This run uses the IHP SG13G2 PDK with a modified .lib file. The gates' delay, capacitance and power values were changed, so the results differ from those of the original IHP SG13G2. The other PDK files (.lef, .gds, wire RC) are unchanged.

File: src/rtl/lga_pkg.sv
// Shared types for the FHP-II lattice-gas sweep sequencer.
// Holds the sweep state encoding, the coordinate width and the row-phase type.
package lga_pkg;

    localparam int unsigned COORD_W = 9;

    typedef enum logic [1:0] {
        StIdle,
        StScan,
        StSwap,
        StDone
    } sweep_state_e;

    typedef logic [1:0] phase3_t;

    function automatic phase3_t phase3_next(input phase3_t p);
        return (p == 2'd2) ? 2'd0 : p + 2'd1;
    endfunction

endpackage

File: src/rtl/lga_coord_counter.sv
// Raster x/y counters with an incremental y mod 3 phase.
// The phase wraps with y, so no divider is needed.
module lga_coord_counter
    import lga_pkg::*;
#(
    parameter int unsigned LAT_W = 64,
    parameter int unsigned LAT_H = 63
) (
    input  logic               clk_i,
    input  logic               rst_i,
    input  logic               clear_i,
    input  logic               advance_i,
    output logic [COORD_W-1:0] x_o,
    output logic [COORD_W-1:0] y_o,
    output phase3_t            ymod3_o,
    output logic               eol_o,
    output logic               last_o
);

    localparam logic [COORD_W-1:0] XMax = COORD_W'(LAT_W - 1);
    localparam logic [COORD_W-1:0] YMax = COORD_W'(LAT_H - 1);

    logic [COORD_W-1:0] x_q, x_d;
    logic [COORD_W-1:0] y_q, y_d;
    phase3_t            ymod3_q, ymod3_d;

    assign x_o     = x_q;
    assign y_o     = y_q;
    assign ymod3_o = ymod3_q;
    assign eol_o   = (x_q == XMax);
    assign last_o  = eol_o && (y_q == YMax);

    always_comb begin
        x_d     = x_q;
        y_d     = y_q;
        ymod3_d = ymod3_q;
        if (clear_i) begin
            x_d     = '0;
            y_d     = '0;
            ymod3_d = '0;
        end else if (advance_i) begin
            if (eol_o) begin
                x_d = '0;
                // Last cell of the frame wraps the whole coordinate back to the origin.
                if (last_o) begin
                    y_d     = '0;
                    ymod3_d = '0;
                end else begin
                    y_d     = y_q + COORD_W'(1);
                    ymod3_d = phase3_next(ymod3_q);
                end
            end else begin
                x_d = x_q + COORD_W'(1);
            end
        end
    end

    always_ff @(posedge clk_i) begin
        if (rst_i) begin
            x_q     <= '0;
            y_q     <= '0;
            ymod3_q <= '0;
        end else begin
            x_q     <= x_d;
            y_q     <= y_d;
            ymod3_q <= ymod3_d;
        end
    end

endmodule

File: src/rtl/lga_sweep_ctrl.sv
// Sweep sequencer: raster-scans the lattice for n_steps time steps, one cell per handshake,
// with a one-cycle buffer-swap gap between steps and a done pulse at the end.
module lga_sweep_ctrl
    import lga_pkg::*;
#(
    parameter int unsigned LAT_W  = 64,
    parameter int unsigned LAT_H  = 63,
    parameter int unsigned STEP_W = 16
) (
    input  logic               clk,
    input  logic               rst,
    input  logic               start,
    input  logic               abort,
    input  logic [STEP_W-1:0]  n_steps,
    output logic               cell_valid,
    input  logic               cell_ready,
    output logic [COORD_W-1:0] cell_x,
    output logic [COORD_W-1:0] cell_y,
    output logic [1:0]         cell_ymod3,
    output logic               cell_eol,
    output logic               cell_last,
    output logic [STEP_W-1:0]  step_count,
    output logic               swap_buf,
    output logic               busy,
    output logic               done
);

    sweep_state_e      state_q;
    logic [STEP_W-1:0] n_lat_q;
    logic [STEP_W-1:0] step_q;
    logic [STEP_W-1:0] step_inc;
    logic              valid_q, swap_q, done_q, busy_q;
    logic              cnt_clear, cnt_advance, cnt_eol, cnt_last;
    phase3_t           cnt_ymod3;

    assign step_inc    = step_q + STEP_W'(1);
    assign cnt_advance = valid_q && cell_ready;
    assign cnt_clear   = abort || ((state_q == StIdle) && start);

    lga_coord_counter #(
        .LAT_W (LAT_W),
        .LAT_H (LAT_H)
    ) u_coord (
        .clk_i     (clk),
        .rst_i     (rst),
        .clear_i   (cnt_clear),
        .advance_i (cnt_advance),
        .x_o       (cell_x),
        .y_o       (cell_y),
        .ymod3_o   (cnt_ymod3),
        .eol_o     (cnt_eol),
        .last_o    (cnt_last)
    );

    assign cell_ymod3 = cnt_ymod3;
    assign cell_valid = valid_q;
    assign cell_eol   = valid_q && cnt_eol;
    assign cell_last  = valid_q && cnt_last;
    assign step_count = step_q;
    assign swap_buf   = swap_q;
    assign busy       = busy_q;
    assign done       = done_q;

    always_ff @(posedge clk) begin
        if (rst) begin
            state_q <= StIdle;
            n_lat_q <= '0;
            step_q  <= '0;
            valid_q <= 1'b0;
            swap_q  <= 1'b0;
            done_q  <= 1'b0;
            busy_q  <= 1'b0;
        end else begin
            swap_q <= 1'b0;
            done_q <= 1'b0;
            if (abort) begin
                state_q <= StIdle;
                valid_q <= 1'b0;
                busy_q  <= 1'b0;
            end else begin
                case (state_q)
                    StIdle: begin
                        if (start) begin
                            n_lat_q <= n_steps;
                            step_q  <= '0;
                            busy_q  <= 1'b1;
                            if (n_steps == '0) begin
                                state_q <= StDone;
                                done_q  <= 1'b1;
                            end else begin
                                state_q <= StScan;
                                valid_q <= 1'b1;
                            end
                        end
                    end
                    StScan: begin
                        if (cell_ready && cnt_last) begin
                            step_q  <= step_inc;
                            valid_q <= 1'b0;
                            if (step_inc == n_lat_q) begin
                                state_q <= StDone;
                                done_q  <= 1'b1;
                            end else begin
                                state_q <= StSwap;
                                swap_q  <= 1'b1;
                            end
                        end
                    end
                    StSwap: begin
                        state_q <= StScan;
                        valid_q <= 1'b1;
                    end
                    StDone: begin
                        state_q <= StIdle;
                        busy_q  <= 1'b0;
                    end
                    default: state_q <= StIdle;
                endcase
            end
        end
    end

endmodule

File: config.mk
export PLATFORM = ihp-sg13g2
export DESIGN_NAME = lga_sweep_ctrl
export DESIGN_NICKNAME = d
export VERILOG_FILES = /design/src/rtl/lga_pkg.sv /design/src/rtl/lga_coord_counter.sv /design/src/rtl/lga_sweep_ctrl.sv
export SDC_FILE = /design/constraint.sdc
export NUM_CORES = 1
export LEC_CHECK = 0
export ABC_AREA = 1
export BUFFER_PORTS_ARGS = -buffer_cell sg13g2_buf_2
export CORE_MARGIN = 22
export CORE_UTILIZATION = 40
export CTS_CLUSTER_SIZE = 6
export DETAILED_ROUTE_END_ITERATION = 10
export LIB_FILES = /design/modified/sg13g2_stdcell_typ_1p20V_25C.lib
export PLACE_DENSITY = 0.59
export SYNTH_ARGS = -nofsm -noshare
export SYNTH_HDL_FRONTEND = slang
export SYNTH_SLANG_ARGS = --single-unit
File: constraint.sdc
create_clock -name clk -period 2.7 [get_ports clk]
set_clock_uncertainty 0.15 [all_clocks]
set_input_delay 0.135 -clock clk [delete_from_list [all_inputs] [get_ports clk]]
set_output_delay 0.135 -clock clk [all_outputs]
set_load 0.05 [all_outputs]
File: ihp-sg13g2_excerpts/config.mk
# Some lines of ihp-sg13g2/config.mk
# A value set with ?= is a default, which the design's own settings replace.
export DONT_USE_CELLS += \
sg13g2_lgcp_1 \
sg13g2_sighold \
sg13g2_slgcp_1 \
sg13g2_dfrbp_2
export MIN_ROUTING_LAYER    ?= Metal2
export MAX_ROUTING_LAYER    ?= Metal5
File: ihp-sg13g2_excerpts/tech.lef
# Some lines of ihp-sg13g2/lef/sg13g2_tech.lef
LAYER Metal2
  TYPE ROUTING ;
  DIRECTION VERTICAL ;
  PITCH 0.48 ;
  WIDTH 0.20 ;
END Metal2
LAYER Metal3
  TYPE ROUTING ;
  DIRECTION HORIZONTAL ;
  PITCH 0.42 ;
  WIDTH 0.20 ;
END Metal3
LAYER Metal4
  TYPE ROUTING ;
  DIRECTION VERTICAL ;
  PITCH 0.48 ;
  WIDTH 0.20 ;
END Metal4
LAYER Metal5
  TYPE ROUTING ;
  DIRECTION HORIZONTAL ;
  PITCH 0.42 ;
  WIDTH 0.20 ;
END Metal5
# Some lines of ihp-sg13g2/lef/sg13g2_stdcell.lef
SITE CoreSite
  CLASS CORE ;
  SIZE 0.48 BY 3.78 ;
END CoreSite
File: ihp-sg13g2_excerpts/setRC.tcl
# Some lines of ihp-sg13g2/setRC.tcl
# kohm/um and pF/um, for estimates until the routed wires are extracted.
set_layer_rc -layer Metal2 -resistance 2.53519E-03 -capacitance 1.69121E-04
set_layer_rc -layer Metal3 -resistance 1.54329E-03 -capacitance 1.82832E-04
set_layer_rc -layer Metal4 -resistance 6.31424E-04 -capacitance 1.66454E-04
set_layer_rc -layer Metal5 -resistance 6.84051E-04 -capacitance 8.57431E-05
set_wire_rc -signal -resistance 2.07259E-03 -capacitance 1.73072E-04
set_wire_rc -clock -resistance 2.48603E-03 -capacitance 1.44812E-04
File: ihp-sg13g2_excerpts/modified/cells.lib
/* modified .lib: these are not the original PDK's values */
/* An excerpt, not the whole library; the values are the modified ones that the flow read. It holds,
   for a selection of cell families, the type with the most instances after synthesis. It also
   covers part of the worst setup path after synthesis. Delay tables are given for some arcs of that
   path, cut to the rows and columns near its slews and loads. Further tables are examples, with
   their first few index points only. Other cells, attributes and tables are omitted. */
/* /design/modified/sg13g2_stdcell_typ_1p20V_25C.lib (modified) */
library (sg13g2_stdcell_typ_1p20V_25C) {
  delay_model : table_lookup;
  capacitive_load_unit (1,pf);
  leakage_power_unit : "1pW";
  time_unit : "1ns";
  voltage_unit : "1V";
  nom_voltage : 1.2;
  power_lut_template (POWER_7x7ds1) {
    variable_1 : input_transition_time;
    variable_2 : total_output_net_capacitance;
  }
  lu_table_template (TIMING_DELAY_7x7ds1) {
    variable_1 : input_net_transition;
    variable_2 : total_output_net_capacitance;
  }
  power_lut_template (passive_POWER_7x1ds1) {
    variable_1 : input_transition_time;
  }
  cell (sg13g2_a21oi_1) {
    area : 9.072;
    cell_leakage_power : 143.096;
    pin (Y) {
      direction : "output";
      function : "!((A1*A2)+B1)";
      max_capacitance : 0.3;
      timing () {
        related_pin : "A1";
        timing_sense : negative_unate;
        timing_type : combinational;
        cell_rise (TIMING_DELAY_7x7ds1) {
          index_1 ("0.0186, 0.0966");
          index_2 ("0.001, 0.0234, 0.039");
          values ( \
            "0.0581686, 0.221592, 0.333233", \
            "0.0900833, 0.261841, 0.374008" \
          );
        }
      }
    }
    pin (A1) {
      direction : "input";
      capacitance : 0.00271253;
    }
    pin (A2) {
      direction : "input";
      capacitance : 0.00274454;
    }
    pin (B1) {
      direction : "input";
      capacitance : 0.00259046;
    }
  }
  cell (sg13g2_and2_1) {
    area : 9.072;
    cell_leakage_power : 177.517;
    pin (X) {
      direction : "output";
      function : "(A*B)";
      max_capacitance : 0.3;
      timing () {
        related_pin : "A";
        timing_sense : positive_unate;
        timing_type : combinational;
        cell_rise (TIMING_DELAY_7x7ds1) {
          index_1 ("0.0186, 0.0966, 0.174");
          index_2 ("0.001, 0.0234");
          values ( \
            "0.0709383, 0.144538", \
            "0.105381, 0.180022", \
            "0.127984, 0.203509" \
          );
        }
      }
    }
    pin (A) {
      direction : "input";
      capacitance : 0.00272054;
    }
    pin (B) {
      direction : "input";
      capacitance : 0.00271365;
    }
  }
  cell (sg13g2_buf_1) {
    area : 7.2576;
    cell_leakage_power : 110.317;
    pin (X) {
      direction : "output";
      function : "A";
      max_capacitance : 0.3;
      timing () {
        related_pin : "A";
        timing_sense : positive_unate;
        timing_type : combinational;
        cell_rise (TIMING_DELAY_7x7ds1) {
          index_1 ("0.0186, 0.0966, 0.174");
          index_2 ("0.001, 0.0234, 0.039");
          values ( \
            "0.0472159, 0.109549, 0.150946", \
            "0.0788256, 0.141767, 0.183231", \
            "0.0985986, 0.16224, 0.203626" \
          );
        }
      }
    }
    pin (A) {
      direction : "input";
      capacitance : 0.00251236;
    }
  }
  cell (sg13g2_dfrbpq_1) {
    area : 48.9888;
    cell_leakage_power : 791.3;
    pin (Q) {
      direction : "output";
      function : "IQ";
      max_capacitance : 0.3;
      timing () {
        related_pin : "CLK";
        timing_sense : non_unate;
        timing_type : rising_edge;
        cell_rise (TIMING_DELAY_7x7ds1) {
          index_1 ("0.0186, 0.0966");
          index_2 ("0.0648, 0.108, 0.18");
          values ( \
            "0.393988, 0.533852, 0.766889", \
            "0.438336, 0.578292, 0.811478" \
          );
        }
      }
    }
    pin (CLK) {
      direction : "input";
      capacitance : 0.00282507;
      internal_power () {
        rise_power (passive_POWER_7x1ds1) {
          index_1 ("0.0186, 0.0966, 0.174");
          values ( \
            "0.0167911, 0.016204, 0.0162441" \
          );
        }
      }
    }
    pin (D) {
      direction : "input";
      capacitance : 0.00144801;
    }
    pin (RESET_B) {
      direction : "input";
      capacitance : 0.00518839;
    }
    ff (IQ,IQN) {
      clear : "RESET_B'";
      clocked_on : "CLK";
      next_state : "D";
    }
  }
  cell (sg13g2_inv_1) {
    area : 5.4432;
    cell_leakage_power : 66.1534;
    pin (Y) {
      direction : "output";
      function : "!(A)";
      max_capacitance : 0.3;
      timing () {
        related_pin : "A";
        timing_sense : negative_unate;
        timing_type : combinational;
        cell_rise (TIMING_DELAY_7x7ds1) {
          index_1 ("0.0186, 0.0966, 0.174");
          index_2 ("0.001, 0.0234");
          values ( \
            "0.0236494, 0.0976314", \
            "0.0458084, 0.146486", \
            "0.0568782, 0.185185" \
          );
        }
      }
      internal_power () {
        related_pin : "A";
        rise_power (POWER_7x7ds1) {
          index_1 ("0.0186, 0.0966");
          index_2 ("0.001, 0.0234, 0.039");
          values ( \
            "0.00232311, 0.00298737, 0.00297824", \
            "0.00232242, 0.0026176, 0.00273489" \
          );
        }
      }
    }
    pin (A) {
      direction : "input";
      capacitance : 0.00266673;
    }
  }
  cell (sg13g2_nand2_1) {
    area : 7.2576;
    cell_leakage_power : 73.121;
    pin (Y) {
      direction : "output";
      function : "!(A*B)";
      max_capacitance : 0.3;
    }
    pin (A) {
      direction : "input";
      capacitance : 0.00317452;
    }
    pin (B) {
      direction : "input";
      capacitance : 0.00327593;
    }
  }
  cell (sg13g2_nand2_2) {
    area : 10.8864;
    pin (Y) {
      direction : "output";
      function : "!(A*B)";
      max_capacitance : 0.6;
      timing () {
        related_pin : "A";
        timing_sense : negative_unate;
        timing_type : combinational;
        cell_fall (TIMING_DELAY_7x7ds1) {
          index_1 ("0.3294, 0.6408, 1.263");
          index_2 ("0.001, 0.0468");
          values ( \
            "0.081679, 0.280786", \
            "0.106295, 0.371002", \
            "0.140987, 0.50071" \
          );
        }
      }
    }
    pin (A) {
      direction : "input";
      capacitance : 0.00615078;
    }
    pin (B) {
      direction : "input";
      capacitance : 0.00628444;
    }
  }
  cell (sg13g2_nor2_1) {
    area : 7.2576;
    cell_leakage_power : 77.9481;
    pin (Y) {
      direction : "output";
      function : "!(A+B)";
      max_capacitance : 0.3;
      internal_power () {
        related_pin : "B";
        rise_power (POWER_7x7ds1) {
          index_1 ("0.0186, 0.0966");
          index_2 ("0.001, 0.0234");
          values ( \
            "0.00352113, 0.00417972", \
            "0.00338963, 0.00378045" \
          );
        }
      }
    }
    pin (A) {
      direction : "input";
      capacitance : 0.00276702;
    }
    pin (B) {
      direction : "input";
      capacitance : 0.00265634;
    }
  }
  cell (sg13g2_nor2b_2) {
    area : 12.7008;
    pin (Y) {
      direction : "output";
      function : "!(A+!B_N)";
      max_capacitance : 0.6;
      timing () {
        related_pin : "A";
        timing_sense : negative_unate;
        timing_type : combinational;
        cell_fall (TIMING_DELAY_7x7ds1) {
          index_1 ("0.0186, 0.0966, 0.174");
          index_2 ("0.001, 0.0468");
          values ( \
            "0.0204532, 0.0777361", \
            "0.0400814, 0.12486", \
            "0.0504097, 0.160298" \
          );
        }
      }
    }
    pin (A) {
      direction : "input";
      capacitance : 0.0051612;
    }
    pin (B_N) {
      direction : "input";
      capacitance : 0.00243923;
    }
  }
  cell (sg13g2_nor3_2) {
    area : 16.3296;
    pin (Y) {
      direction : "output";
      function : "!(A+B+C)";
      max_capacitance : 0.6;
      timing () {
        related_pin : "C";
        timing_sense : negative_unate;
        timing_type : combinational;
        cell_rise (TIMING_DELAY_7x7ds1) {
          index_1 ("0.0186, 0.0966, 0.174, 0.3294, 0.6408");
          index_2 ("0.001, 0.0468");
          values ( \
            "0.0472239, 0.258597", \
            "0.0709179, 0.288496", \
            "0.0854669, 0.319717", \
            "0.105456, 0.380264", \
            "0.134342, 0.479306" \
          );
        }
      }
    }
    pin (A) {
      direction : "input";
      capacitance : 0.00524132;
    }
    pin (B) {
      direction : "input";
      capacitance : 0.00523414;
    }
    pin (C) {
      direction : "input";
      capacitance : 0.00507038;
    }
  }
  cell (sg13g2_o21ai_1) {
    area : 9.072;
    cell_leakage_power : 108.91;
    pin (Y) {
      direction : "output";
      function : "!((A1+A2)*B1)";
      max_capacitance : 0.3;
      timing () {
        related_pin : "A1";
        timing_sense : negative_unate;
        timing_type : combinational;
        cell_rise (TIMING_DELAY_7x7ds1) {
          index_1 ("0.0186, 0.0966");
          index_2 ("0.001, 0.0234");
          values ( \
            "0.107615, 0.360039", \
            "0.153511, 0.412212" \
          );
        }
      }
    }
    pin (A1) {
      direction : "input";
      capacitance : 0.00370871;
    }
    pin (A2) {
      direction : "input";
      capacitance : 0.00367466;
    }
    pin (B1) {
      direction : "input";
      capacitance : 0.00353059;
    }
  }
  cell (sg13g2_tiehi) {
    area : 7.2576;
    cell_leakage_power : 73.1633;
    pin (L_HI) {
      direction : "output";
      function : "1";
    }
  }
  cell (sg13g2_xnor2_1) {
    area : 14.5152;
    cell_leakage_power : 200.61;
    pin (Y) {
      direction : "output";
      function : "!(A^B)";
      max_capacitance : 0.3;
      timing () {
        related_pin : "A";
        timing_sense : non_unate;
        timing_type : combinational;
        cell_rise (TIMING_DELAY_7x7ds1) {
          index_1 ("0.0186, 0.0966");
          index_2 ("0.001, 0.0234, 0.039");
          values ( \
            "0.0892096, 0.305721, 0.453209", \
            "0.134378, 0.358476, 0.506562" \
          );
        }
      }
    }
    pin (A) {
      direction : "input";
      capacitance : 0.00528448;
    }
    pin (B) {
      direction : "input";
      capacitance : 0.00478301;
    }
  }
}
(results with the modified .lib)
Yosys cells after proc, flatten, opt, wreduce, memory -nomap -nowiden:

Cells that the tools add are included.

* logic and storage cells: 72
* bits in writable memories: 0
* register bits after elaboration: 58
* ROM bits: 0
* output and inout port bits: 42
* memories kept: 0
* latch bits: 0

* $add $sub $neg: 4
* bitwise operators: 3
* multiply operators: 0
* reductions and logical operators: 21
* shift-type cells: 0
* div/mod/pow operators: 0
* mux-type cells: 24
* eq/ne operators: 10
* magnitude comparators: 0

Operators with widths (count)
* 2-to-1 mux 16 bit: 2
* case mux 16 bit (2 select lines): 1
* adder 9 x 1 -> 9 bit (second input constant): 2
* equality test 9 x 6 -> 1 bit (second input constant): 2
* 2-to-1 mux 9 bit: 2
* adder 16 x 1 -> 16 bit (second input constant): 1
* equality test 16 bit: 1
* logical NOT 16 bit: 1
* 2-to-1 mux 1 bit: 10
* 2-to-1 mux 2 bit: 5
* case mux 2 bit (4 select lines): 1
* AND reduction 4 bit: 2
* equality test 2 bit (second input constant): 3
* logical AND 1 bit: 6
* inequality test 2 bit (second input constant): 3
* AND reduction 2 bit: 3
* case mux 1 bit (2 select lines): 2
* nonzero test 2 bit: 2
* OR reduction 2 bit: 2
* OR reduction 4 bit: 1
* NOT 1 bit: 3
* case mux 1 bit (3 select lines): 1
* AND reduction 3 bit: 1
* nonzero test 3 bit: 1
* 4 further kinds: 4

Longest topological paths before layout:

* depth after elaboration: 5
* gate-level depth with buffers: 20
* mapped depth without buffers: 20

Hierarchy:

From an unflattened synthesis, not the netlist that was laid out.

* cell total of the unflattened synthesis: 440
* area total of the unflattened synthesis: 6006.9 um^2

Modules (own cells, without submodules)
* lga_sweep_ctrl: cells an instance 305, sequential area each 1861.6 um^2, instances 1, area each 4022.0 um^2
* lga_coord_counter: cells an instance 135, sequential area each 979.8 um^2, instances 1, area each 1985.0 um^2

Least setup slack after synthesis:

No wires, ideal clock.

* path type: register to register
* start point: register step_q[0] (netlist: step_count[0])
* end point: register state_q[0]
* path buffers: 0
* required time: 2.412 ns
* setup time: 0.138 ns
* slack: 0.353 ns
* data arrival time: 2.058 ns
* cell stages (with the launch flop): 18
* cells stage by stage: dfrbpq_1 > nand2_2 > nor3_2 > nand3_1 > nor3_2 > nand3_1 > nor3_2 > nand3_1 > nor2_2 > nor2_1 > nor2_1 > nor2_1 > nor2_1 > nor3_2 > nor2b_1 > nor2b_2 > nor2b_1 > nor2b_2

* cells in the longest elaborated chain, start to end: 5

Ends and longest elaborated chain
* from (decl): line lga_sweep_ctrl.sv:30 `logic [STEP_W-1:0] step_q;`
* from (signal assigned): line lga_sweep_ctrl.sv:98 `step_q <= step_inc;`
* adder 16 x 1 -> 16 bit: line lga_sweep_ctrl.sv:36 `assign step_inc = step_q + STEP_W'(1);`
* equality test 16 bit: line lga_sweep_ctrl.sv:100 `if (step_inc == n_lat_q) begin`
* 2-to-1 mux 1 bit: line lga_sweep_ctrl.sv:100
* 2-to-1 mux 2 bit: line lga_sweep_ctrl.sv:97 `if (cell_ready && cnt_last) begin`
* case mux 2 bit (4 select lines): line lga_sweep_ctrl.sv:81 `case (state_q)`
* to (signal assigned): line lga_sweep_ctrl.sv:88 `state_q <= StDone;`
* to (signal assigned): line lga_sweep_ctrl.sv:101 `state_q <= StDone;`
* to (signal assigned): line lga_sweep_ctrl.sv:104 `state_q <= StSwap;`
* to (decl): line lga_sweep_ctrl.sv:28 `sweep_state_e state_q;`

No other way between the ends. The select of a mux whose other input is x is not followed.
A chain may end at the register's enable or synchronous reset.

Worst setup path after layout:

Same ends and word-level chain as after synthesis.

Cells and area after synthesis, for the excerpt's cell types:

Instances and area
* nor2_1: count 114, total area 827.4 um^2
* inv_1: count 72, total area 391.9 um^2
* dfrbpq_1: count 58, total area 2841.4 um^2
* nand2_1: count 31, total area 225.0 um^2
* a21oi_1: count 23, total area 208.7 um^2
* o21ai_1: count 17, total area 154.2 um^2
* buf_1: count 8, total area 58.1 um^2
* nor3_2: count 5, total area 81.6 um^2
* nor2b_2: count 2, total area 25.4 um^2
* nand2_2: count 2, total area 21.8 um^2
* xnor2_1: count 1, total area 14.5 um^2
* and2_1: count 1, total area 9.1 um^2
* tiehi: count 1, total area 7.3 um^2
* other types (10): count 88, total area 854.0 um^2
* all cells: count 423, total area 5720.2 um^2

Cell delays on the worst setup path before layout:

No wires, ideal clock.

* path type: register to register
* clock arrival at the launching flip-flop: 0.0000 ns

Arc by arc
* dfrbpq_1: arc CLK -> Q, edge in and out rise -> rise, input slew 0.0000 ns, fanout 7, load 0.0704 pF, arc delay 0.4015 ns
* nand2_2: arc A -> Y, edge in and out rise -> fall, input slew 0.3410 ns, fanout 4, load 0.0138 pF, arc delay 0.1390 ns
* nor3_2: arc C -> Y, edge in and out fall -> rise, input slew 0.1090 ns, fanout 6, load 0.0178 pF, arc delay 0.1542 ns
* nand3_1: arc A -> Y, edge in and out rise -> fall, input slew 0.1588 ns, fanout 3, load 0.0112 pF, arc delay 0.1675 ns
* nor3_2: arc C -> Y, edge in and out fall -> rise, input slew 0.1613 ns, fanout 4, load 0.0114 pF, arc delay 0.1357 ns
* nand3_1: arc A -> Y, edge in and out rise -> fall, input slew 0.1284 ns, fanout 4, load 0.0138 pF, arc delay 0.1763 ns
* nor3_2: arc C -> Y, edge in and out fall -> rise, input slew 0.1792 ns, fanout 4, load 0.0114 pF, arc delay 0.1397 ns
* nand3_1: arc A -> Y, edge in and out rise -> fall, input slew 0.1309 ns, fanout 3, load 0.0130 pF, arc delay 0.1715 ns
* nor2_2: arc B -> Y, edge in and out fall -> rise, input slew 0.1730 ns, fanout 2, load 0.0054 pF, arc delay 0.0833 ns
* nor2_1: arc B -> Y, edge in and out rise -> fall, input slew 0.0680 ns, fanout 2, load 0.0052 pF, arc delay 0.0489 ns
* nor2_1: arc B -> Y, edge in and out fall -> rise, input slew 0.0733 ns, fanout 2, load 0.0055 pF, arc delay 0.0814 ns
* nor2_1: arc B -> Y, edge in and out rise -> fall, input slew 0.0746 ns, fanout 1, load 0.0026 pF, arc delay 0.0430 ns
* nor2_1: arc B -> Y, edge in and out fall -> rise, input slew 0.0273 ns, fanout 1, load 0.0052 pF, arc delay 0.0646 ns
* nor3_2: arc B -> Y, edge in and out rise -> fall, input slew 0.0643 ns, fanout 3, load 0.0079 pF, arc delay 0.0526 ns
* nor2b_1: arc A -> Y, edge in and out fall -> rise, input slew 0.0369 ns, fanout 1, load 0.0053 pF, arc delay 0.0681 ns
* nor2b_2: arc A -> Y, edge in and out rise -> fall, input slew 0.0668 ns, fanout 1, load 0.0026 pF, arc delay 0.0352 ns
* nor2b_1: arc A -> Y, edge in and out fall -> rise, input slew 0.0227 ns, fanout 1, load 0.0053 pF, arc delay 0.0634 ns
* nor2b_2: arc A -> Y, edge in and out rise -> fall, input slew 0.0642 ns, fanout 1, load 0.0015 pF, arc delay 0.0327 ns

* data arrival time: 2.0584 ns
* required time: 2.4118 ns
* slack: 0.3534 ns

(results with the modified .lib)
==> out/qor.json <==
{
  "route.antenna.remaining_nets": 0,
  "routabilityCongestion": 0.5308,
  "clk_pin_slew_ns": 0.03,
  "endpoint_kind": "register",
  "reg2reg_from": "step_count[0]",
  "starting_density": 0.4101,
  "timing.max_cap.violations": 0,
  "area_of_the_mapped_netlist_um2": 5721,
  "dr.first_iter.drc_count": 183,
  "synth_top_cell_by_area": "sg13g2_dfrbpq_1",
  "critPathMostFrequentCell": "sg13g2_nor3_2",
  "place.port_buffers": 62,
  "timing_max_transition_violations_final": 0,
  "fin_nets": 604,
  "clk-insertion-delay-late_ns": 0.32,
  "run_status": "finished, violations left",
  "num_tap_cells": 0,
  "setup-tns-final_ns": 0,
  "cpPeakStageDelay_ns": 0.29,
  "worst-r2r-setup-slack_ns": 0.22,
  "timing.critical_path.arrival_ns": 2.51,
  "yosys_most_used_dff": "sg13g2_dfrbpq_1",
  "vias_per_cell": 5.170,
  "synth_comb_area_leader": "simple AND/OR/NAND/NOR gates",
  "fp.dieW_um": 163.6,
  "deepest_level_of_the_cts_h_tree": 4,
  "grt_first_pass_wirelength_um": 19000,
  "synth-warning-count": 1,
  "die-area_um2": 26760,
  "synth_largest_type_area_fraction": 0.4967,
  "synth.yosys.seq_area_share": 0.4967,
  "synthesis.area_per_instance_um2": 13.52,
  "timing.critical_path.cells": "nand2_2 > nor3_2 > nand3_1 > nor3_2 > nand3_1 > nor3_2 > nand3_1 > nor2_2 > inv_1 > nand2_2 > inv_2 > nor2_2 > nor2_1 > nor3_2 > nor2b_1 > nor2b_2 > nor2b_1 > nor2b_2",
  "postRouteWirelength_um": 11930,
  "grt_antenna_before_repair": 0,
  "cts_made_buffers": 17,
  "synth-xor-area-share": 0.005075,
  "detail_route.first_pass.iterations": 4,
  "dr_total_vias": 3035,
  "synth_cell_type_count": 23,
  "wire_per_inst_um": 20.33,
  "antenna_cells_inserted": 0,
  "fillerInstances": 844,
  "number_of_clock_sinks": 58,
  "cp.required_ns": 2.73,
  "hold-path-cell-count": 3,
  "synth_most_common_cell": "sg13g2_nor2_1",
  "finalHoldViolations": 0,
  "launch_point_of_the_worst_hold_path": "n_steps[2]",
  "die-height_um": 163.6,
  "setup-violations-final": 0,
  "finalHoldWorstSlack_ns": 0.02446,
  "synth.area.mux_share": 0,
  "p_leak_uw": 0.5352,
  "layout_cell_share_with_drive_strength_beyond_1": 0.1687,
  "period_needed_ns": 2.484,
  "cellPowerDensity_nw_per_um2": 365.6,
  "critPathMaxFanout": 7,
  "grt_setup_unrepaired": "no",
  "num_io_pins": 63,
  "globalRouteTotalUtil": 0.06386,
  "timing_worst_slew_pin_value_ns": 0.4176,
  "failed_checks": "fanout limit",
  "fp.coreArea_um2": 13950,
  "start_to_end_type_of_the_worst_setup_path": "reg2reg",
  "rows": 31,
  "crit_start": "step_count[0]",
  "finalInstanceArea_um2": 7439,
  "grt-ovfl-total": 0,
  "timing.slew.headroom": 0.8334,
  "period_utilization_post_route": 0.9201,
  "cts_root_buffer": "sg13g2_buf_4",
  "synth.ff_latch_count": 58,
  "tritoncts": "done",
  "first_global_vias": 3079,
  "worstRegToRegCells": 18,
  "vdd_ir_drop_max_mv": 7.880,
  "worst_r2r_endpoint": "state_q[0]",
  "grt_max_degree": 17,
  "pins_over_their_fanout_limit": 1,
  "place.detailed.hpwl_um": 9394,
  "synthCells": 423,
  "area_growth_syn_to_layout_pct": 30.03,
  "timing.critical_path.from_type": "register",
  "synth_simple_gate_area_share": 0.3232,
  "ys_top_cells_by_area": "sg13g2_dfrbpq_1 (50%), sg13g2_nor2_1 (14%), sg13g2_inv_1 (6.9%)",
  "synth.cells.most_frequent": "sg13g2_nor2_1 (114), sg13g2_inv_1 (72), sg13g2_dfrbpq_1 (58), sg13g2_nor3_1 (33), sg13g2_nand2_1 (31)",
  "clock_tree.buffer_depth": 2,
  "max_freq_ghz": 0.4025,
  "cp_slowest_cell": "sg13g2_dfrbpq_1",
  "min_delay_worst_endpoint": "n_lat_q[2]",
  "synth-compound-area-share": 0.09378,
  "holdCritPathClass": "in2reg",
  "dpl-instance-area_um2": 6750,
  "drc": 0
}
-- area by class of cell --
| class | count | area [um^2] | area share |
|---|---|---|---|
| inverter | 73 | 399.2 | 0.05366 |
| timing repair buffer | 92 | 909.0 | 0.1222 |
| clock buffer | 23 | 446.3 | 0.06000 |
| sequential | 58 | 2841 | 0.3820 |
| tie | 58 | 420.9 | 0.05659 |
| multi-input combinational | 283 | 2422 | 0.3256 |
-- critical path, delay by kind of cell (launching register included) --
kind          cells  cell delay, ns
simple gates     16            1.80
buf+inv           2            0.10
flops             1            0.29
-- layer usage --
metal | vias up | track usage | wire, um
Metal5 | - | 0 | 0
Metal4 | 0 | 0 | 524
Metal3 | 86 | 0.09855 | 5097
Metal2 | 1283 | 0.1649 | 6309
Metal1 | 1666 | - | -
-- what timing repair did --
item,CTS,global route
setup buffers,0,1
resized for setup,0,1
hold buffers,14,0
endpoints found under the setup margin,0,2
hold endpoints to repair,22,0
-- how the worst max path moves through the flow --
stage | slack (ns) | end
6_report | 0.22 | state_q[0]
3_3_place_gp | 0.37 | state_q[0]
5_1_grt | 0.0008 | state_q[0]
3_5_place_dp | 0.25 | state_q[0]
4_1_cts | 0.23 | state_q[0]
2_1_floorplan | 0.35 | state_q[0]
-- power breakdown --
| part | total, uW | internal [uW] | switching (uW) |
|---|---|---|---|
| logic | 112 | 51.2 | 60.6 |
| clock network | 797 | 537 | 260 |
| registers | 1810 | 1800 | 6.78 |
-- registers in the layout (all words and copies together) (netlist names), 2 cells and up --
register         cells
u_coord.ymod3_o      2
u_coord.x_o          9
step_count          16
state_q              2
u_coord.y_o          9
n_lat_q             16
-- cells by family after synthesis --
kind of cell | after synthesis
compound gates | 56
xor+xnor | 2
buf+inv | 81
flops | 58
other cells | 1
simple gates | 225
-- placed cells by master (no fill, tap or decap) --
cell                    n
sg13g2_a21oi_1         23
sg13g2_xnor2_1          1
sg13g2_buf_2           69
sg13g2_nor2_1         114
sg13g2_nor4_1           6
sg13g2_buf_1           15
sg13g2_nor2b_2          2
sg13g2_nand3_1         10
sg13g2_nand4_1          5
sg13g2_nand2_1         31
sg13g2_inv_1           72
sg13g2_and2_1           1
sg13g2_nor3_2           6
sg13g2_nand2_2          2
sg13g2_tiehi           58
sg13g2_buf_8           16
sg13g2_inv_2            1
sg13g2_nand2b_1         2
sg13g2_nor3_1          32
sg13g2_dlygate4sd3_1   14
sg13g2_dfrbpq_1        58
sg13g2_buf_4            1
sg13g2_o21ai_1         17
sg13g2_nor2_2           2
sg13g2_xor2_1           1
sg13g2_a22oi_1         16
sg13g2_nor2b_1         12
-- stage by stage --
| step | power, uW | util | std cells | setup slack (ns) |
|---|---|---|---|---|
| after floorplan | 1889 | - | 480 | 0.3534 |
| after global placement | 1922 | 0.4839 | 549 | 0.3744 |
| after detailed placement | 1924 | 0.4839 | 549 | 0.2519 |
| after CTS | 2740 | 0.5323 | 586 | 0.2305 |
| after global routing | 2791 | 0.5333 | 587 | 0.0008018 |
| final | 2720 | 0.5333 | 587 | 0.2158 |
Power figures use the tool's default switching activity.
